**src/rtl/pinmux_cfg_matrix_if.sv**
```systemverilog
// Register bus between a cfg master and pinmux_cfg_matrix.
// The request is held until reg_ack; read data is valid alongside reg_ack.
interface pinmux_cfg_matrix_if;
  logic        reg_cs;
  logic        reg_wr;
  logic [7:0]  reg_addr;
  logic [31:0] reg_wdata;
  logic [3:0]  reg_be;
  logic [31:0] reg_rdata;
  logic        reg_ack;

  modport master (
    output reg_cs, reg_wr, reg_addr, reg_wdata, reg_be,
    input  reg_rdata, reg_ack
  );

  modport slave (
    input  reg_cs, reg_wr, reg_addr, reg_wdata, reg_be,
    output reg_rdata, reg_ack
  );
endinterface

```
**src/rtl/pinmux_cfg_matrix.sv**
```systemverilog
// Register-programmable pad function matrix: per-pad function select, 2-flop
// input synchronisers and an optional per-pad glitch filter with shared threshold.
module pinmux_cfg_matrix #(
  parameter int unsigned NPAD  = 38,
  parameter int unsigned NFUNC = 4,
  parameter int unsigned FLT_W = 4
) (
  input  logic                  mclk,
  input  logic                  reset_n,
  pinmux_cfg_matrix_if.slave    reg_bus,
  input  logic [NFUNC*NPAD-1:0] func_out,
  input  logic [NFUNC*NPAD-1:0] func_oeb,
  output logic [NFUNC*NPAD-1:0] func_in,
  input  logic [NPAD-1:0]       io_in,
  output logic [NPAD-1:0]       io_out,
  output logic [NPAD-1:0]       io_oeb
);

  localparam int unsigned SEL_W  = (NFUNC > 2) ? $clog2(NFUNC) : 1;
  localparam int unsigned WORD_W = 6;

  localparam logic [WORD_W-1:0] W_FLT_EN_LO = 6'd8;
  localparam logic [WORD_W-1:0] W_FLT_EN_HI = 6'd9;
  localparam logic [WORD_W-1:0] W_FLT_THR   = 6'd10;
  localparam logic [WORD_W-1:0] W_PAD_IN_LO = 6'd12;
  localparam logic [WORD_W-1:0] W_PAD_IN_HI = 6'd13;

  logic [SEL_W-1:0]  fsel      [NPAD];
  logic [SEL_W-1:0]  fsel_nx   [NPAD];
  logic [NPAD-1:0]   flt_en;
  logic [NPAD-1:0]   flt_en_nx;
  logic [FLT_W-1:0]  flt_thr;
  logic [FLT_W-1:0]  flt_thr_nx;

  logic [NPAD-1:0]   sync_q1;
  logic [NPAD-1:0]   sync_q2;
  logic [NPAD-1:0]   y_q;
  logic [NPAD-1:0]   y_nx;
  logic [FLT_W-1:0]  cnt_q     [NPAD];
  logic [FLT_W-1:0]  cnt_nx    [NPAD];

  logic              ack_q;
  logic [31:0]       rdata_q;
  logic [31:0]       rdata_c;
  logic              acc_c;
  logic              wr_c;
  logic              cfg_clr_c;
  logic [WORD_W-1:0] word_c;
  logic [31:0]       fsel_words [8];
  logic [63:0]       en64;
  logic [63:0]       y64;
  logic              unused_ok;

  assign acc_c  = reg_bus.reg_cs && !ack_q;
  assign wr_c   = acc_c && reg_bus.reg_wr;
  assign word_c = reg_bus.reg_addr[7:2];

  assign reg_bus.reg_ack   = ack_q;
  assign reg_bus.reg_rdata = rdata_q;

  // Function 0 is idle GPIO: its peripheral outputs never reach a pad.
  assign unused_ok = ^{reg_bus.reg_addr[1:0], reg_bus.reg_wdata,
                       func_out[NPAD-1:0], func_oeb[NPAD-1:0]};

  // Readback views: FSEL packed one nibble per pad, others zero-padded to 64 pads.
  always_comb begin
    for (int unsigned k = 0; k < 8; k++) fsel_words[k] = '0;
    for (int unsigned p = 0; p < NPAD; p++) begin
      fsel_words[p/8][(p%8)*4 +: SEL_W] = fsel[p];
    end
    en64 = 64'(flt_en);
    y64  = 64'(y_q);
  end

  always_comb begin
    rdata_c = '0;
    if (word_c < 6'd8) begin
      rdata_c = fsel_words[word_c[2:0]];
    end else begin
      case (word_c)
        W_FLT_EN_LO: rdata_c = en64[31:0];
        W_FLT_EN_HI: rdata_c = en64[63:32];
        W_FLT_THR:   rdata_c = 32'(flt_thr);
        W_PAD_IN_LO: rdata_c = y64[31:0];
        W_PAD_IN_HI: rdata_c = y64[63:32];
        default:     rdata_c = '0;
      endcase
    end
  end

  // Byte-enable merge of a write into the configuration registers.
  always_comb begin
    flt_en_nx  = flt_en;
    flt_thr_nx = flt_thr;
    for (int unsigned p = 0; p < NPAD; p++) begin
      fsel_nx[p] = fsel[p];
      if (wr_c && (word_c == WORD_W'(p/8)) && reg_bus.reg_be[(p%8)/2]) begin
        fsel_nx[p] = reg_bus.reg_wdata[(p%8)*4 +: SEL_W];
      end
      if (wr_c && (word_c == ((p < 32) ? W_FLT_EN_LO : W_FLT_EN_HI))
          && reg_bus.reg_be[(p%32)/8]) begin
        flt_en_nx[p] = reg_bus.reg_wdata[p%32];
      end
    end
    for (int unsigned b = 0; b < FLT_W; b++) begin
      if (wr_c && (word_c == W_FLT_THR) && reg_bus.reg_be[b/8]) begin
        flt_thr_nx[b] = reg_bus.reg_wdata[b];
      end
    end
    cfg_clr_c = (flt_en_nx != flt_en) || (flt_thr_nx != flt_thr);
  end

  always_ff @(posedge mclk or negedge reset_n) begin
    if (!reset_n) begin
      ack_q   <= 1'b0;
      rdata_q <= '0;
      flt_en  <= '0;
      flt_thr <= '0;
      for (int unsigned p = 0; p < NPAD; p++) fsel[p] <= '0;
    end else begin
      ack_q   <= acc_c;
      rdata_q <= (acc_c && !reg_bus.reg_wr) ? rdata_c : 32'h0;
      flt_en  <= flt_en_nx;
      flt_thr <= flt_thr_nx;
      for (int unsigned p = 0; p < NPAD; p++) fsel[p] <= fsel_nx[p];
    end
  end

  // Glitch filter: y follows s only after s has differed for flt_thr cycles.
  always_comb begin
    logic [FLT_W-1:0] cnt_inc;
    logic             filt_on;
    cnt_inc = '0;
    filt_on = 1'b0;
    y_nx    = y_q;
    for (int unsigned p = 0; p < NPAD; p++) begin
      cnt_inc   = (cnt_q[p] == '1) ? cnt_q[p] : cnt_q[p] + FLT_W'(1);
      filt_on   = flt_en[p] && (flt_thr != '0);
      cnt_nx[p] = '0;
      if (!filt_on) begin
        y_nx[p] = sync_q2[p];
      end else if (sync_q2[p] != y_q[p]) begin
        if (cnt_inc >= flt_thr) y_nx[p] = sync_q2[p];
        else                    cnt_nx[p] = cnt_inc;
      end
      if (cfg_clr_c) cnt_nx[p] = '0;
    end
  end

  always_ff @(posedge mclk or negedge reset_n) begin
    if (!reset_n) begin
      sync_q1 <= '0;
      sync_q2 <= '0;
      y_q     <= '0;
      for (int unsigned p = 0; p < NPAD; p++) cnt_q[p] <= '0;
    end else begin
      sync_q1 <= io_in;
      sync_q2 <= sync_q1;
      y_q     <= y_nx;
      for (int unsigned p = 0; p < NPAD; p++) cnt_q[p] <= cnt_nx[p];
    end
  end

  // Pad-side mux and per-function input routing, combinational from FSEL.
  always_comb begin
    io_out  = '0;
    io_oeb  = '1;
    func_in = '0;
    for (int unsigned p = 0; p < NPAD; p++) begin
      for (int unsigned f = 1; f < NFUNC; f++) begin
        if (fsel[p] == SEL_W'(f)) begin
          io_out[p] = func_out[f*NPAD+p];
          io_oeb[p] = func_oeb[f*NPAD+p];
        end
      end
      for (int unsigned f = 0; f < NFUNC; f++) begin
        func_in[f*NPAD+p] = y_q[p] && (fsel[p] == SEL_W'(f));
      end
    end
  end

endmodule

```
**src/flat_wrapper.sv**
```systemverilog
// flat-port wrapper written by rule: the top's interface ports become plain ports
module pinmux_cfg_matrix_flat 
#(
  parameter int unsigned NPAD  = 38,
  parameter int unsigned NFUNC = 4,
  parameter int unsigned FLT_W = 4
)
  (mclk, reset_n, func_out, func_oeb, func_in, io_in, io_out, io_oeb, reg_bus_reg_cs, reg_bus_reg_wr, reg_bus_reg_addr, reg_bus_reg_wdata, reg_bus_reg_be, reg_bus_reg_rdata, reg_bus_reg_ack);
  pinmux_cfg_matrix_if reg_bus_i ();
  input  logic mclk;
  input  logic reset_n;
  input  logic [NFUNC*NPAD-1:0] func_out;
  input  logic [NFUNC*NPAD-1:0] func_oeb;
  output logic [NFUNC*NPAD-1:0] func_in;
  input  logic [NPAD-1:0] io_in;
  output logic [NPAD-1:0] io_out;
  output logic [NPAD-1:0] io_oeb;
  input wire logic [$bits(reg_bus_i.reg_cs)-1:0] reg_bus_reg_cs;
  input wire logic [$bits(reg_bus_i.reg_wr)-1:0] reg_bus_reg_wr;
  input wire logic [$bits(reg_bus_i.reg_addr)-1:0] reg_bus_reg_addr;
  input wire logic [$bits(reg_bus_i.reg_wdata)-1:0] reg_bus_reg_wdata;
  input wire logic [$bits(reg_bus_i.reg_be)-1:0] reg_bus_reg_be;
  output wire logic [$bits(reg_bus_i.reg_rdata)-1:0] reg_bus_reg_rdata;
  output wire logic [$bits(reg_bus_i.reg_ack)-1:0] reg_bus_reg_ack;
  assign reg_bus_i.reg_cs = reg_bus_reg_cs;
  assign reg_bus_i.reg_wr = reg_bus_reg_wr;
  assign reg_bus_i.reg_addr = reg_bus_reg_addr;
  assign reg_bus_i.reg_wdata = reg_bus_reg_wdata;
  assign reg_bus_i.reg_be = reg_bus_reg_be;
  assign reg_bus_reg_rdata = reg_bus_i.reg_rdata;
  assign reg_bus_reg_ack = reg_bus_i.reg_ack;
  pinmux_cfg_matrix #(.NPAD(NPAD), .NFUNC(NFUNC), .FLT_W(FLT_W)) u_core (.mclk(mclk), .reset_n(reset_n), .reg_bus(reg_bus_i), .func_out(func_out), .func_oeb(func_oeb), .func_in(func_in), .io_in(io_in), .io_out(io_out), .io_oeb(io_oeb));
endmodule
```
**config.mk**
```make
export PLATFORM = ihp-sg13g2
export DESIGN_NAME = pinmux_cfg_matrix_flat
export DESIGN_NICKNAME = d
export VERILOG_FILES = /design/src/rtl/pinmux_cfg_matrix_if.sv /design/src/rtl/pinmux_cfg_matrix.sv /design/src/flat_wrapper.sv
export SDC_FILE = /design/constraint.sdc
export NUM_CORES = 1
export LEC_CHECK = 0
export ABC_AREA = 0
export ABC_CLOCK_PERIOD_IN_PS = 2320
export BUFFER_PORTS_ARGS = -buffer_cell sg13g2_buf_2
export CAP_MARGIN = 20
export CORE_MARGIN = 24
export CORE_UTILIZATION = 25
export DETAILED_ROUTE_END_ITERATION = 12
export GPL_TIMING_DRIVEN = 0
export PLACE_DENSITY = 0.48
export SLEW_MARGIN = 20
export SYNTH_ARGS = -nofsm -noshare
export SYNTH_HDL_FRONTEND = slang
export SYNTH_SLANG_ARGS = --single-unit
```
**constraint.sdc**
```tcl
create_clock -name mclk -period 2.32 [get_ports mclk]
set_clock_uncertainty 0.15 [all_clocks]
set_input_delay 0.232 -clock mclk [delete_from_list [all_inputs] [get_ports mclk]]
set_output_delay 0.232 -clock mclk [all_outputs]
set_load 0.01 [all_outputs]
```
**ihp-sg13g2_excerpts/config.mk**
```make
# From ihp-sg13g2/config.mk (excerpt)
# A value set with ?= is a default, which the design's own settings replace.
export DONT_USE_CELLS += \
sg13g2_lgcp_1 \
sg13g2_sighold \
sg13g2_slgcp_1 \
sg13g2_dfrbp_2
export IO_PLACER_V ?= Metal2
export IO_PLACER_H ?= Metal3
export CORE_MARGIN ?= 17.5
export PLACE_DENSITY ?= 0.65
export MIN_ROUTING_LAYER    ?= Metal2
export MAX_ROUTING_LAYER    ?= Metal5
```
**ihp-sg13g2_excerpts/tech.lef**
```lef
# From ihp-sg13g2/lef/sg13g2_tech.lef (excerpt)
LAYER Metal2
  TYPE ROUTING ;
  DIRECTION VERTICAL ;
  PITCH 0.48 ;
  WIDTH 0.20 ;
END Metal2
LAYER Metal3
  TYPE ROUTING ;
  DIRECTION HORIZONTAL ;
  PITCH 0.42 ;
  WIDTH 0.20 ;
END Metal3
LAYER Metal4
  TYPE ROUTING ;
  DIRECTION VERTICAL ;
  PITCH 0.48 ;
  WIDTH 0.20 ;
END Metal4
LAYER Metal5
  TYPE ROUTING ;
  DIRECTION HORIZONTAL ;
  PITCH 0.42 ;
  WIDTH 0.20 ;
END Metal5
# From ihp-sg13g2/lef/sg13g2_stdcell.lef (excerpt)
SITE CoreSite
  CLASS CORE ;
  SIZE 0.48 BY 3.78 ;
END CoreSite
```
**ihp-sg13g2_excerpts/setRC.tcl**
```tcl
# From ihp-sg13g2/setRC.tcl (excerpt)
# kohm/um and pF/um, for estimates until the routed wires are extracted.
set_layer_rc -layer Metal2 -resistance 2.53519E-03 -capacitance 1.69121E-04
set_layer_rc -layer Metal3 -resistance 1.54329E-03 -capacitance 1.82832E-04
set_layer_rc -layer Metal4 -resistance 6.31424E-04 -capacitance 1.66454E-04
set_layer_rc -layer Metal5 -resistance 6.84051E-04 -capacitance 8.57431E-05
set_wire_rc -signal -resistance 2.07259E-03 -capacitance 1.73072E-04
set_wire_rc -clock -resistance 2.48603E-03 -capacitance 1.44812E-04
```
**ihp-sg13g2_excerpts/cells.lib**
```liberty
/* Excerpt of the cell library that the flow read, with its values unchanged. Cells: for some kinds
   of gate, the type with the most instances after synthesis (run 1). It also covers part of the
   worst setup path after synthesis (run 1). Some of that path's arcs have their delay table, with
   only the index points near the path's slews and loads. Other cells, attributes and tables are
   omitted. */
/* ihp-sg13g2/lib/sg13g2_stdcell_typ_1p20V_25C.lib */
library (sg13g2_stdcell_typ_1p20V_25C) {
  delay_model : table_lookup;
  capacitive_load_unit (1,pf);
  leakage_power_unit : "1pW";
  time_unit : "1ns";
  voltage_unit : "1V";
  input_threshold_pct_fall : 50;
  input_threshold_pct_rise : 50;
  nom_temperature : 25;
  nom_voltage : 1.2;
  output_threshold_pct_fall : 50;
  output_threshold_pct_rise : 50;
  slew_lower_threshold_pct_fall : 20;
  slew_lower_threshold_pct_rise : 20;
  slew_upper_threshold_pct_fall : 80;
  slew_upper_threshold_pct_rise : 80;
  operating_conditions (sg13g2_stdcell_typ_1p20V_25C) {
    process : 1;
    temperature : 25;
    voltage : 1.2;
  }
  lu_table_template (TIMING_DELAY_7x7ds1) {
    variable_1 : input_net_transition;
    variable_2 : total_output_net_capacitance;
  }
  cell (sg13g2_and4_1) {
    area : 14.5152;
    pin (X) {
      direction : "output";
      function : "(A*B*C*D)";
      timing () {
        related_pin : "C";
        timing_sense : positive_unate;
        timing_type : combinational;
        cell_fall (TIMING_DELAY_7x7ds1) {
          index_1 ("0.0186, 0.0966");
          index_2 ("0.001, 0.0234, 0.039");
          values ( \
            "0.072987, 0.131599, 0.166804", \
            "0.111721, 0.171103, 0.206437" \
          );
        }
      }
    }
    pin (A) {
      direction : "input";
      capacitance : 0.00236977;
    }
    pin (B) {
      direction : "input";
      capacitance : 0.00249579;
    }
    pin (C) {
      direction : "input";
      capacitance : 0.00249119;
    }
    pin (D) {
      direction : "input";
      capacitance : 0.00249915;
    }
  }
  cell (sg13g2_buf_1) {
    area : 7.2576;
    cell_leakage_power : 110.317;
    pin (X) {
      direction : "output";
      function : "A";
    }
    pin (A) {
      direction : "input";
      capacitance : 0.00226339;
    }
  }
  cell (sg13g2_buf_4) {
    area : 14.5152;
    pin (X) {
      direction : "output";
      function : "A";
      timing () {
        related_pin : "A";
        timing_sense : positive_unate;
        timing_type : combinational;
        cell_fall (TIMING_DELAY_7x7ds1) {
          index_1 ("0.0186, 0.0966");
          index_2 ("0.001, 0.0936");
          values ( \
            "0.0624446, 0.126646", \
            "0.0998451, 0.165055" \
          );
        }
      }
    }
    pin (A) {
      direction : "input";
      capacitance : 0.00370215;
    }
  }
  cell (sg13g2_buf_8) {
    area : 23.5872;
    pin (X) {
      direction : "output";
      function : "A";
      timing () {
        related_pin : "A";
        timing_sense : positive_unate;
        timing_type : combinational;
        cell_rise (TIMING_DELAY_7x7ds1) {
          index_1 ("0.0186, 0.0966, 0.174");
          index_2 ("0.001, 0.1872, 0.312");
          values ( \
            "0.0558704, 0.128711, 0.172578", \
            "0.0936785, 0.167695, 0.211413", \
            "0.118276, 0.194256, 0.23788" \
          );
        }
        cell_fall (TIMING_DELAY_7x7ds1) {
          index_1 ("0.0186, 0.0966");
          index_2 ("0.001, 0.1872");
          values ( \
            "0.0630408, 0.128584", \
            "0.100198, 0.166951" \
          );
        }
      }
    }
    pin (A) {
      direction : "input";
      capacitance : 0.00856578;
    }
  }
  cell (sg13g2_dfrbpq_1) {
    area : 48.9888;
    cell_leakage_power : 510.516;
    pin (Q) {
      direction : "output";
      function : "IQ";
    }
    pin (CLK) {
      direction : "input";
      capacitance : 0.00276968;
    }
    pin (D) {
      direction : "input";
      capacitance : 0.00141962;
    }
    pin (RESET_B) {
      direction : "input";
      capacitance : 0.00508666;
    }
    ff (IQ,IQN) {
      clear : "RESET_B'";
      clocked_on : "CLK";
      next_state : "D";
    }
  }
  cell (sg13g2_inv_1) {
    area : 5.4432;
    cell_leakage_power : 63.0032;
    pin (Y) {
      direction : "output";
      function : "!(A)";
    }
    pin (A) {
      direction : "input";
      capacitance : 0.00286745;
    }
  }
  cell (sg13g2_nand4_1) {
    area : 10.8864;
    pin (Y) {
      direction : "output";
      function : "!(A*B*C*D)";
      timing () {
        related_pin : "B";
        timing_sense : negative_unate;
        timing_type : combinational;
        cell_rise (TIMING_DELAY_7x7ds1) {
          index_1 ("0.0186, 0.0966");
          index_2 ("0.001, 0.0234, 0.039");
          values ( \
            "0.0312434, 0.0946567, 0.137975", \
            "0.059887, 0.138172, 0.182566" \
          );
        }
      }
    }
    pin (A) {
      direction : "input";
      capacitance : 0.00287103;
    }
    pin (B) {
      direction : "input";
      capacitance : 0.00301034;
    }
    pin (C) {
      direction : "input";
      capacitance : 0.00302907;
    }
    pin (D) {
      direction : "input";
      capacitance : 0.00299934;
    }
  }
  cell (sg13g2_nor2_1) {
    area : 7.2576;
    cell_leakage_power : 82.9235;
    pin (Y) {
      direction : "output";
      function : "!(A+B)";
    }
    pin (A) {
      direction : "input";
      capacitance : 0.00304068;
    }
    pin (B) {
      direction : "input";
      capacitance : 0.00291906;
    }
  }
  cell (sg13g2_nor2_2) {
    area : 10.8864;
    pin (Y) {
      direction : "output";
      function : "!(A+B)";
      timing () {
        related_pin : "A";
        timing_sense : negative_unate;
        timing_type : combinational;
        cell_fall (TIMING_DELAY_7x7ds1) {
          index_1 ("0.0186, 0.0966");
          index_2 ("0.001, 0.0234, 0.039");
          values ( \
            "0.0236448, 0.0508169, 0.0683908", \
            "0.0488899, 0.091966, 0.11369" \
          );
        }
      }
    }
    pin (A) {
      direction : "input";
      capacitance : 0.00580332;
    }
    pin (B) {
      direction : "input";
      capacitance : 0.00560432;
    }
  }
  cell (sg13g2_o21ai_1) {
    area : 9.072;
    cell_leakage_power : 126.64;
    pin (Y) {
      direction : "output";
      function : "!((A1+A2)*B1)";
    }
    pin (A1) {
      direction : "input";
      capacitance : 0.00337155;
    }
    pin (A2) {
      direction : "input";
      capacitance : 0.0033406;
    }
    pin (B1) {
      direction : "input";
      capacitance : 0.00320963;
    }
  }
  cell (sg13g2_or2_1) {
    area : 9.072;
    pin (X) {
      direction : "output";
      function : "(A+B)";
      timing () {
        related_pin : "A";
        timing_sense : positive_unate;
        timing_type : combinational;
        cell_fall (TIMING_DELAY_7x7ds1) {
          index_1 ("0.0186, 0.0966");
          index_2 ("0.001, 0.0234");
          values ( \
            "0.0927283, 0.157376", \
            "0.122088, 0.187558" \
          );
        }
      }
    }
    pin (A) {
      direction : "input";
      capacitance : 0.00246875;
    }
    pin (B) {
      direction : "input";
      capacitance : 0.00229712;
    }
  }
}
```
Word-level counts from Yosys, hierarchy flattened --
Cells that the tools add are included.
Word-level totals: register bits 417, bits of input ports 390, output and inout port bits 261, logic and storage cells 1363
Operators by class: $add $sub $neg 38, $lt $le $gt $ge 40, eq/ne operators 277, mux-type cells 580, bitwise logic cells 1, reduce and logical (&&, ||, !) cells 307
Operators with widths (number):
- 4-bit 2-to-1 mux | 190
- 1-bit 2-to-1 mux | 384
- 1-bit logical AND | 226
- 32-bit one-hot mux with 5 select lines | 1
- 4-bit by 1-bit adder with 4-bit output (second input constant) | 38
- 2-bit equality test (second input constant) | 76
- 4-bit equality test (second input constant) | 38
- 4-bit >= comparator | 38
- 2-bit != test (second input constant) | 76
- 32-bit 2-to-1 mux | 4
- 32-bit binary-select mux with 3-bit select | 1
- 2-bit by 1-bit equality test with 1-bit output (second input constant) | 38
- 2-bit zero test | 38
- 2-bit AND reduction | 38
- 1-bit != test | 38
- 38-bit != test | 1
- 6-bit by 4-bit equality test with 1-bit output (second input constant) | 5
- 6-bit by 2-bit equality test with 1-bit output (second input constant) | 2
- 6-bit by 1-bit equality test with 1-bit output (second input constant) | 1
- 6-bit by 3-bit equality test with 1-bit output (second input constant) | 1
- 6-bit zero test | 1
- 6-bit by 4-bit less-than comparator with 1-bit output (second input constant) | 1
- 4-bit >= comparator (second input constant) | 1
- 4-bit != test | 1
- 4 further kinds | 5

Longest topological paths before layout --
Gate-level depths: netlist (run 1).
depth after elaboration 9, gate-level depth with buffers 15, depth with buffers taken out 7

Worst setup path before layout (run 1) --
Ideal clock, no wire load.
path kind input to register, start point in reg_bus_reg_addr[6], end point reg u_core.cnt_q[17] (netlist name), library setup time 0.119 ns, arrival 1.510 ns, data required time 2.051 ns, setup slack 0.541 ns, cell stages on the path 14, buffers on the path 7, cell sequence or2_1 buf_8 nor4_2 buf_8 nand4_1 buf_4 nand2b_2 and4_1 buf_4 buf_16 buf_16 nand4_1 buf_4 nor2_2
RTL lines:
- start, declared | RTL line flat_wrapper.sv:20 | input wire logic [$bits(reg_bus_i.reg_addr)-1:0] reg_bus_reg_addr;
- end, declared | RTL line pinmux_cfg_matrix.sv:39 | logic [FLT_W-1:0] cnt_q [NPAD];

Cells and area after synthesis (run 1), for the excerpt's cell types --
Cells by type:
- dfrbpq_1 | number 417, total area 20428.3 µm²
- buf_1 | number 330, total area 2395.0 µm²
- inv_1 | number 232, total area 1262.8 µm²
- o21ai_1 | number 230, total area 2086.6 µm²
- nor2_1 | number 180, total area 1306.4 µm²
- or2_1 | number 62, total area 562.5 µm²
- buf_4 | number 34, total area 493.5 µm²
- nand4_1 | number 32, total area 348.4 µm²
- nor2_2 | number 15, total area 163.3 µm²
- buf_8 | number 11, total area 259.5 µm²
- and4_1 | number 1, total area 14.5 µm²
- other types (28) | number 1551, total area 17531.3 µm²
- all cells | number 3095, total area 46852.0 µm²

Slew, load and delay along the worst setup path after synthesis (run 1) --
Ideal clock, no wire load.
Launch: path kind input to register, input arrival 0.2320 ns
Arc by arc:
- or2_1 | arc A->X, transitions fall->fall, input slew 0.0000 ns, output load 0.0084 pF, cell delay 0.1071 ns, output arrival 0.3391 ns
- buf_8 | arc A->X, transitions fall->fall, input slew 0.0433 ns, output load 0.0343 pF, cell delay 0.0866 ns, output arrival 0.4257 ns
- nor4_2 | arc C->Y, transitions fall->rise, input slew 0.0291 ns, output load 0.0087 pF, cell delay 0.1410 ns, output arrival 0.5667 ns
- buf_8 | arc A->X, transitions rise->rise, input slew 0.1372 ns, output load 0.0250 pF, cell delay 0.1163 ns, output arrival 0.6830 ns
- nand4_1 | arc D->Y, transitions rise->fall, input slew 0.0314 ns, output load 0.0036 pF, cell delay 0.1075 ns, output arrival 0.7904 ns
- buf_4 | arc A->X, transitions fall->fall, input slew 0.0817 ns, output load 0.0332 pF, cell delay 0.1153 ns, output arrival 0.9058 ns
- nand2b_2 | arc A_N->Y, transitions fall->fall, input slew 0.0415 ns, output load 0.0054 pF, cell delay 0.1054 ns, output arrival 1.0111 ns
- and4_1 | arc C->X, transitions fall->fall, input slew 0.0354 ns, output load 0.0036 pF, cell delay 0.0880 ns, output arrival 1.0991 ns
- buf_4 | arc A->X, transitions fall->fall, input slew 0.0268 ns, output load 0.0252 pF, cell delay 0.0832 ns, output arrival 1.1823 ns
- buf_16 | arc A->X, transitions fall->fall, input slew 0.0342 ns, output load 0.0429 pF, cell delay 0.0780 ns, output arrival 1.2603 ns
- buf_16 | arc A->X, transitions fall->fall, input slew 0.0245 ns, output load 0.0290 pF, cell delay 0.0709 ns, output arrival 1.3312 ns
- nand4_1 | arc B->Y, transitions fall->rise, input slew 0.0216 ns, output load 0.0039 pF, cell delay 0.0405 ns, output arrival 1.3717 ns
- buf_4 | arc A->X, transitions rise->rise, input slew 0.0520 ns, output load 0.0230 pF, cell delay 0.1068 ns, output arrival 1.4786 ns
- nor2_2 | arc A->Y, transitions rise->fall, input slew 0.0412 ns, output load 0.0014 pF, cell delay 0.0316 ns, output arrival 1.5101 ns
End of the path: arrival 1.5101 ns, data required time 2.0507 ns, setup slack 0.5405 ns

==> impl_metrics.yaml, run 1 <==
routing:
  firstDrtPassIters: 5
  wl_metal3_mm: 79.5
  vias: 25200
  drt_iter0_drc: 1569
  drc: 0
  wl_metal2_mm: 79.8
  wire_per_inst_um: 41.6
  ant_nets: 0
  via_per_inst: 6.32
  wirelength_mm: 165
  wl_metal4_mm: 5.93
min_path:
  min_from: "u_core.sync_q1[11]"
  hp-class: "reg -> reg"
  worstHoldPathCells: 0
  worstHoldEndpoint: "u_core.sync_q2[11]"
place:
  gp_congestion: 0.594
  dp_slack_ns: -0.813
  io_buffer_count: 549
  dp_hpwl_mm: 137
  place_area_mm2: 0.0532
  placedCellCount: 3832
global_route:
  grt-ovfl-total: 0
  grt_pass1_vias: 24700
  grt_usage_pct: 8.87
  antenna_found_initial: 6
  grt_max_degree: 9
  grt_pass1_wl_mm: 222
die:
  die_w_um: 481
  start_util_pct: 25.4
  die_h_um: 481
  io_pins: 651
  dieArea_mm2: 0.231
  taps: 0
  std_cell_rows: 113
  coreArea_mm2: 0.185
cts:
  clock_path_buffers: 3
  path_clk_slew_ns: 0.03
  cts-root-buf: "buf_16"
  numCtsBuffers: 62
  cts_tree: "done"
  cts_max_level: 3
  clock-sinks: 417
  clkLatencyLatePin_ns: 0.31
timing:
  drv_fanout: 0
  holdWs_ns: 0.0401
  tightest_slew_ns: 0.809
  setup_violations: 0
  setup_ws_ns: 0.0516
  fin_crit_ns: 2.27
  max_freq_ghz: 0.441
  finalMaxSlewViolations: 0
  slew_headroom_pct: 67.7
  hold_violations: 0
  final.period_utilization_pct: 97.8
finish:
  syn_to_final_growth_pct: 23.0
  drive_gt1_share_pct: 20.7
  fillCellCount: 12300
  multiInputGateArea_mm2: 0.0210
  nets: 4366
  stdcell_count: 3979
  seq_area_mm2: 0.0204
  stdcell_area_mm2: 0.0576
  diodes: 0
critical_path:
  r2r_end: "u_core.cnt_q[26]"
  startpoint_type: "primary input"
  crit_path_cell_trace: "dlygate4sd3_1 -> xnor2_1 -> nand4_1 -> a221oi_1 -> a21o_2 -> buf_8 -> buf_8 -> buf_16 -> buf_8 -> nand4_1 -> buf_4 -> nor2_2"
  path_max_fanout: 8
  ff2ff_path_depth: 12
  path_class: "in -> reg"
  critical-path-top-delay-family: "buffers and inverters"
  cp_common_cell: "buf_8"
  startpoint: "reg_bus_reg_wdata[30]"
  endpoint_kind: "flip-flop"
  r2r_slack_ns: 0.10
  reg2reg_from: "u_core.flt_en[26]"
  max_stage_delay_ns: 0.43
  crit_buf_inv: 6
  required_ns: 2.34
  slowest_stage: "nand4_1"
  worst_ep_arrival_time_ns: 2.29
power:
  max-vdd-ir-drop_mv: 11.1
  p_leak_nw: 8260
  power_w: 0.0198
  power_density_mw_per_mm2: 344
synthesis:
  synthSimpleGateAreaFrac_pct: 20.5
  synthTopCellsByArea: "dfrbpq_1 (44%), mux2_1 (6.5%), buf_1 (5.1%)"
  synth_seq_cells: 417
  synth_cell_types: 39
  avgSynthCellArea_um2: 15.1
  synth_xor_area_share_pct: 2.91
  postSynthCellCount: 3095
  synth_top_area_share_pct: 43.6
  syn-cell-area_mm2: 0.0469
  synth_top_flop_cell: "dfrbpq_1"
  synth_comb_area_leader: "simple AND/OR/NAND/NOR gates"
  synth_area_leader_cell: "dfrbpq_1"
  yosysWarnings: 1
  synth_compound_area_share_pct: 13.6
  ys_seq_area_share_pct: 43.6
  syn-num-nets: 3485
  synthMuxAreaShare_pct: 7.77
run:
  cap_violations: 0
status:
  run_status: "finished, final reports clean"
-- cells in the final DEF (no fill, tap or decap), types with 67 or more instances in the layout --
cell | Yosys | routed
buf_1 | 330 | 503
nand3_1 | 87 | 87
buf_16 | 2 | 69
mux2_1 | 167 | 167
inv_1 | 232 | 233
o21ai_1 | 230 | 230
nor2b_1 | 120 | 120
a22oi_1 | 129 | 129
a221oi_1 | 67 | 67
nor3_1 | 96 | 96
nor2_1 | 180 | 180
dlygate4sd3_1 | 0 | 67
buf_2 | 99 | 657
and3_1 | 79 | 79
and2_1 | 100 | 100
a21oi_1 | 168 | 168
nand2_1 | 173 | 173
dfrbpq_1 | 417 | 415
-- stage by stage --
stage	TNS, ns	utilization, %
floorplan	0	-
global placement	-1530.66	28.1
detailed placement	-99.20	28.8
CTS	0	31.1
global route	-0.00468	31.2
finish	0	31.2
-- synthesized netlist by cell type, types with 62 or more instances --
library cell	n
buf_1	330
or2_1	62
nor3_1	96
nand2_1	173
a221oi_1	67
dfrbpq_1	417
nor2b_1	120
a22oi_1	129
and3_1	79
nor2_1	180
mux2_1	167
nand3_1	87
buf_2	99
o21ai_1	230
inv_1	232
a21oi_1	168
and2_1	100
-- how the worst max path moves through the flow --
stage	to	slack [ns]	cells past startpoint
2_1_floorplan	u_core.cnt_q[17]	0.54	14
3_3_place_gp	u_core.reg_bus.reg_ack	-4.01	1
3_5_place_dp	u_core.cnt_q[25]	-0.81	15
6_report	u_core.cnt_q[26]	0.05	12
4_1_cts	u_core.cnt_q[107]	0.002	14
5_1_grt	u_core.cnt_q[26]	-0.005	11
-- per-layer routing --
metal / vias up / part of all wire [%] / global-route usage [%]
Metal5: - / 0.12 / 0
Metal2: 12000 / 48 / 20.0
Metal1: 12400 / - / -
Metal3: 698 / 48 / 15.6
Metal4: 18 / 3.6 / 0.272
-- power breakdown --
| group | total [W] | internal [W] | switching [W] |
|---|---|---|---|
| logic | 0.00301 | 0.00126 | 0.00175 |
| registers | 0.0103 | 0.0102 | 0.000102 |
| clock network | 0.00646 | 0.00413 | 0.00232 |
-- layout make-up --
cell class	instances	area share, %
clock inverters	1	0.00944
clock buffers	66	5.19
repair buffers	821	13.4
inverters	235	2.23
multi-input cells	1967	36.5
plain buffers	472	7.24
flip-flops and latches	417	35.4
-- registers in the layout, indices dropped and copies added (netlist names) --
register,flops
u_core.reg_bus.reg_ack,1
u_core.sync_q1,38
u_core.cnt_q,152
u_core.sync_q2,38
u_core.flt_thr,4
u_core.fsel,76
u_core.reg_bus.reg_rdata,32
u_core.y_q,38
u_core.flt_en,38
-- what timing repair did --
action | in CTS | in global routing
resized for setup | 37 | 22
hold endpoints to repair | 101 | 0
hold buffers | 67 | 0
setup buffers | 10 | 8
pin swaps | 15 | 15
endpoints found under the setup margin | 157 | 134
-- logic make-up after synthesis --
| logic type | after synthesis |
|---|---|
| flops | 417 |
| mux | 183 |
| xor+xnor | 94 |
| simple gates | 1065 |
| compound gates | 625 |
| buf+inv | 711 |
-- worst register-to-register path, stage delays in order, from the launching register on --
cell and delay (ns):
dfrbpq_1 0.18, buf_8 0.08, xnor2_1 0.10, nand4_1 0.47
a221oi_1 0.27, a21o_2 0.21, buf_8 0.09, buf_8 0.09
buf_16 0.09, buf_8 0.08, nand4_1 0.11, buf_4 0.12
nor2_2 0.05
(Power assumes the default switching activity.)
==> inputs of run 2 (changes only) <==
--- a/config.mk
+++ b/config.mk
@@ -6,14 +6,15 @@
 export NUM_CORES = 1
 export LEC_CHECK = 0
 export ABC_AREA = 0
-export ABC_CLOCK_PERIOD_IN_PS = 2320
 export BUFFER_PORTS_ARGS = -buffer_cell sg13g2_buf_2
 export CAP_MARGIN = 20
+export CELL_PAD_IN_SITES_DETAIL_PLACEMENT = 2
+export CELL_PAD_IN_SITES_GLOBAL_PLACEMENT = 2
 export CORE_MARGIN = 24
-export CORE_UTILIZATION = 25
+export CORE_UTILIZATION = 35
 export DETAILED_ROUTE_END_ITERATION = 12
 export GPL_TIMING_DRIVEN = 0
-export PLACE_DENSITY = 0.48
+export PLACE_DENSITY = 0.87
 export SLEW_MARGIN = 20
 export SYNTH_ARGS = -nofsm -noshare
 export SYNTH_HDL_FRONTEND = slang
==> run 2 against run 1 <==
  * The flow now finishes with violations (max-fanout violations)
  * Die area fell by 26%
  * Sequential cell count did not move
  * Combinational power rose by 5%
  * Setup slack improved by 0.032 ns
  * Critical path type is now reg -> reg
  * Total power rose by 0.74%
  * Sequential power barely moved
  * Global-route usage rose by 3.9 points
  * Hold slack improved by 0.0010 ns
  * Critical path depth rose by 1
==> impl_metrics.yaml, run 2 (same netlist as run 1, synthesis figures left out) <==
min_path:
  worstHoldPathCells: 0
  hp-class: "reg -> reg"
  worstHoldEndpoint: "u_core.sync_q2[35]"
  min_from: "u_core.sync_q1[35]"
timing:
  finalMaxSlewViolations: 0
  setup_violations: 0
  max_freq_ghz: 0.447
  hold_violations: 0
  fin_crit_ns: 2.24
  tightest_slew_ns: 0.665
  drv_fanout: 1
  setup_tns_ns: 0
  rsz0062_at_grt: "false"
  slew_headroom_pct: 73.5
  final.period_utilization_pct: 96.4
place:
  io_buffer_count: 549
  placedCellCount: 3835
  gp_congestion: 0.624
  dp_hpwl_mm: 142
  place_area_mm2: 0.0532
status:
  violations: "max-fanout violations"
  run_status: "finished, violations left"
die:
  taps: 0
  std_cell_rows: 96
  coreArea_mm2: 0.133
  io_pins: 651
  start_util_pct: 35.3
  die_h_um: 414
  die_w_um: 414
  dieArea_mm2: 0.171
global_route:
  grt.busiest_layer: "Metal2"
  metal3_usage_pct: 20.6
  grt_use_metal4_pct: 0.473
  grtUsagemetal2_pct: 31.2
  grt_usage_pct: 12.8
  grt_pass1_wl_mm: 243
  grt_max_degree: 9
  antenna_found_initial: 1
  grt_pass1_vias: 26500
  grt-ovfl-total: 0
cts:
  path_clk_slew_ns: 0.03
  clock-sinks: 417
  cts_tree: "done"
  clkLatencyLatePin_ns: 0.31
  clock_path_buffers: 3
  cts-root-buf: "buf_16"
  numCtsBuffers: 62
  cts_max_level: 3
finish:
  layout_commonest_cell: "buf_2"
  nets: 4359
  layout_common_cells: "buf_2 (662), buf_1 (502), dfrbpq_1 (412), inv_1 (233), o21ai_1 (230)"
  fillCellCount: 8778
  regMostFlops: "u_core.cnt_q"
  drive_gt1_share_pct: 20.8
  post-route-util_pct: 43.4
  syn_to_final_growth_pct: 22.9
  reg_top3: "u_core.cnt_q (152), u_core.fsel (76)"
  stdcell_count: 3974
  largest_register_ffs: 152
  stdcell_area_mm2: 0.0576
routing:
  wl_metal3_mm: 78.1
  ant_nets: 0
  via_per_inst: 6.59
  vias: 26200
  wl_metal4_mm: 6.58
  wl_metal2_mm: 91.0
  wirelength_mm: 176
  wire_per_inst_um: 44.2
  drt_iter0_drc: 1810
  drc: 0
  firstDrtPassIters: 5
power:
  max-vdd-ir-drop_mv: 9.28
  p_leak_nw: 4970
  power_density_mw_per_mm2: 347
critical_path:
  reg2reg_from: "u_core.flt_thr[3]"
  r2r_slack_ns: 0.08
  required_ns: 2.31
  path_class: "reg -> reg"
  startpoint_type: "flip-flop"
  endpoint_kind: "flip-flop"
  worst_ep_arrival_time_ns: 2.23
  ff2ff_path_depth: 13
  path_max_fanout: 8
  r2r_end: "u_core.cnt_q[2]"
run:
  cap_violations: 0
run 2: cell count changes in the layout (fill, tap and decap cells not counted), sizes merged:
cell / previous run / this run
dlygate4sd3: 67 / 61
antennanp: 0 / 2
buf: 1292 / 1291
run 2: per-layer routing:
metal | part of all wire [%] | vias to the layer above
Metal5 | 0.055 | -
Metal1 | - | 12400
Metal4 | 3.7 | 12
Metal2 | 52 | 13000
Metal3 | 44 | 764
run 2: critical path, cell delays in order, from the launching register on:
cell      delay [ns]
dfrbpq_1        0.18
buf_2           0.11
buf_4           0.13
buf_8           0.10
buf_8           0.08
buf_4           0.13
buf_4           0.14
buf_4           0.16
buf_4           0.15
buf_4           0.16
or2_1           0.12
nand4_1         0.10
nand2b_1        0.17
nor4_1          0.19
run 2: worst max-delay path by stage:
stage / depth (start not counted) / endpoint / slack (ns) / start
5_1_grt: 10 / u_core.cnt_q[49] / 0.007 / u_core.flt_en[26]
3_5_place_dp: 14 / u_core.cnt_q[49] / -0.82 / u_core.flt_thr[3]
4_1_cts: 11 / u_core.cnt_q[71] / 0.0004 / u_core.flt_thr[2]
2_1_floorplan: 14 / u_core.cnt_q[17] / 0.54 / reg_bus_reg_addr[6]
3_3_place_gp: 1 / u_core.cnt_q[109] / -3.61 / reset_n
6_report: 13 / u_core.cnt_q[2] / 0.08 / u_core.flt_thr[3]
run 2: layout make-up:
cell class	instances	area, um2	share of cell area, %
repair buffers	813	7670	13.3
clock buffers	66	2990	5.20
multi-input cells	1967	21000	36.5
flip-flops and latches	417	20400	35.5
plain buffers	473	4170	7.23
inverters	235	1280	2.23
clock inverters	1	5.44	0.00945
diodes	2	10.9	0.0189
run 2: what timing repair did:
action / in CTS / in global routing
endpoints found under the hold margin: 75 / 0
pin swaps: 16 / 9
setup buffers: 10 / 2
hold buffers: 61 / 0
gates resized for setup: 38 / 24
setup endpoints to repair: 162 / 126
run 2: per-stage QoR:
step,worst slack (ns),hold slack (ns),power [W]
2_1_floorplan,0.541,0.0336,0.0121
3_3_place_gp,-3.61,0.0340,0.0133
3_5_place_dp,-0.817,0.0353,0.0134
4_1_cts,0.000440,0.00127,0.0199
5_1_grt,0.00722,0.0125,0.0205
6_report,0.0835,0.0411,0.0200
run 2: where the power goes:
part           switching, W  internal [W]
sequential         0.000116        0.0102
combinational       0.00189       0.00126
clock               0.00231       0.00413
total               0.00432        0.0156
==> inputs of run 3 (changes only) <==
--- a/config.mk
+++ b/config.mk
@@ -13,8 +13,9 @@
 export CORE_MARGIN = 24
 export CORE_UTILIZATION = 35
 export DETAILED_ROUTE_END_ITERATION = 12
+export GPL_ROUTABILITY_DRIVEN = 0
 export GPL_TIMING_DRIVEN = 0
-export PLACE_DENSITY = 0.87
+export PLACE_DENSITY_LB_ADDON = 0.25
 export SLEW_MARGIN = 20
 export SYNTH_ARGS = -nofsm -noshare
 export SYNTH_HDL_FRONTEND = slang
==> run 3 against run 2 <==
  * The flow now finishes without violations
  * Critical path depth increased by 1
  * Clock-buffer cell count unchanged
  * Highest routed layer unchanged
  * Sequential cell count unchanged
  * Combinational power decreased by 3%
  * Cell area increased by 0.20%
==> impl_metrics.yaml, run 3 (same netlist as run 1, synthesis figures left out) <==
timing:
  setup_tns_ns: 0
  finalMaxSlewViolations: 0
  final.period_utilization_pct: 96.7
  fin_crit_ns: 2.24
  tightest_slew_ns: 0.828
  hold_violations: 0
  slew_headroom_pct: 67.0
  drv_fanout: 0
  max_freq_ghz: 0.446
  setup_violations: 0
routing:
  via_per_inst: 6.32
  firstDrtPassIters: 4
  drc: 0
  ant_nets: 0
  wire_per_inst_um: 42.0
  wirelength_mm: 167
  drt_iter0_drc: 1499
  vias: 25200
critical_path:
  ff2ff_path_depth: 10
  r2r_end: "u_core.cnt_q[7]"
  endpoint_kind: "flip-flop"
  required_ns: 2.35
  r2r_slack_ns: 0.10
  path_class: "in -> reg"
  startpoint_type: "primary input"
  reg2reg_from: "u_core.flt_en[24]"
  worst_ep_arrival_time_ns: 2.27
  path_max_fanout: 8
global_route:
  grt_usage_pct: 12.2
  grt_pass1_vias: 26000
  antenna_found_initial: 2
  grtUsagemetal2_pct: 29.0
  grt-ovfl-total: 0
  grt.busiest_layer: "Metal2"
  grt_pass1_wl_mm: 231
  metal3_usage_pct: 20.3
  grt_max_degree: 9
  grt_use_metal4_pct: 0.251
die:
  die_w_um: 414
  io_pins: 651
  coreArea_mm2: 0.133
  start_util_pct: 35.3
  taps: 0
  die_h_um: 414
  dieArea_mm2: 0.171
  std_cell_rows: 96
power:
  p_clk_share_pct: 32.6
  max-vdd-ir-drop_mv: 9.35
  swShare_pct: 21.3
  p_leak_nw: 4950
  internal-power_w: 0.0156
  power_w: 0.0199
  p_comb_share_pct: 15.3
  power_density_mw_per_mm2: 344
  power.switching_w: 0.00423
  power_frac_seq_pct: 52.1
cts:
  numCtsBuffers: 62
  cts_max_level: 3
  cts-root-buf: "buf_16"
  clock_path_buffers: 3
  cts_tree: "done"
  clock-sinks: 417
  clkLatencyLatePin_ns: 0.31
  path_clk_slew_ns: 0.03
place:
  io_buffer_count: 549
  place_area_mm2: 0.0532
  placedCellCount: 3837
  dp_hpwl_mm: 137
finish:
  reg_top3: "u_core.cnt_q (152), u_core.fsel (76)"
  drive_gt1_share_pct: 21.0
  layout_common_cells: "buf_2 (662), buf_1 (511), dfrbpq_1 (410), inv_1 (233), o21ai_1 (230)"
  post-route-util_pct: 43.5
  layout_commonest_cell: "buf_2"
  regMostFlops: "u_core.cnt_q"
  stdcell_area_mm2: 0.0577
  syn_to_final_growth_pct: 23.2
  largest_register_ffs: 152
  nets: 4371
  stdcell_count: 3985
min_path:
  hp-class: "reg -> reg"
  worstHoldEndpoint: "u_core.sync_q2[10]"
  worstHoldPathCells: 0
  min_from: "u_core.sync_q1[10]"
run:
  cap_violations: 0
status:
  run_status: "finished, final reports clean"
run 3: routing by layer:
| layer | part of all wire [%] | wire length [um] | vias to the layer above |
|---|---|---|---|
| Metal1 | - | - | 12400 |
| Metal3 | 46 | 77000 | 470 |
| Metal2 | 52 | 86300 | 12300 |
| Metal4 | 2.4 | 3970 | 9 |
| Metal5 | 0.074 | 123 | - |
run 3: layout make-up:
type	instances	area, um2
Buffer	463	4120
Sequential cell	417	20400
Fill cell	8786	75000
Timing Repair Buffer	835	7800
Clock buffer	66	2990
Clock inverter	1	5.44
Multi-Input combinational cell	1967	21100
Inverter	235	1280
Antenna cell	1	5.44
run 3: what timing repair did:
item	CTS	global route
endpoints found under the hold margin	69	0
gates resized for setup	43	36
setup endpoints to repair	156	147
setup buffers	28	12
hold buffers	60	0
pin swaps	18	25
run 3: stage by stage:
| step | worst slack (ns) | hold slack (ns) |
|---|---|---|
| 5_1_grt | -0.0270 | 0.00369 |
| 6_report | 0.0772 | 0.0410 |
| 2_1_floorplan | 0.541 | 0.0336 |
| 3_3_place_gp | -3.89 | 0.0339 |
| 3_5_place_dp | -0.821 | 0.0353 |
| 4_1_cts | 0.00220 | 0.00105 |
run 3: worst max path at each step:
stage,start,to,slack (ns),depth (start not counted)
after floorplan,reg_bus_reg_addr[6],u_core.cnt_q[17],0.54,14
after global placement,reset_n,u_core.cnt_q[14],-3.89,1
after detailed placement,reg_bus_reg_addr[7],u_core.cnt_q[12],-0.82,18
after CTS,u_core.flt_thr[1],u_core.cnt_q[97],0.002,11
after global routing,u_core.flt_en[24],u_core.cnt_q[25],-0.03,12
final,reg_bus_reg_wdata[16],u_core.cnt_q[25],0.08,14
run 3: critical path, stage by stage:
cell and delay (ns):
dlygate4sd3_1 0.37, buf_4 0.13, xnor2_1 0.10, nand4_1 0.21, a221oi_1 0.23, buf_1 0.12, a21o_1 0.17, buf_8 0.11
buf_8 0.09, buf_16 0.09, buf_8 0.10, nand4_1 0.14, buf_4 0.13, nor2_2 0.05
run 3: power groups by stage:
stage          clock network, W  registers [W]  logic [W]
2_1_floorplan                 0         0.0104    0.00172
3_3_place_gp                  0         0.0106    0.00277
3_5_place_dp                  0         0.0104    0.00293
4_1_cts                 0.00646         0.0104    0.00303
5_1_grt                 0.00672         0.0104    0.00331
6_report                0.00647         0.0104    0.00305
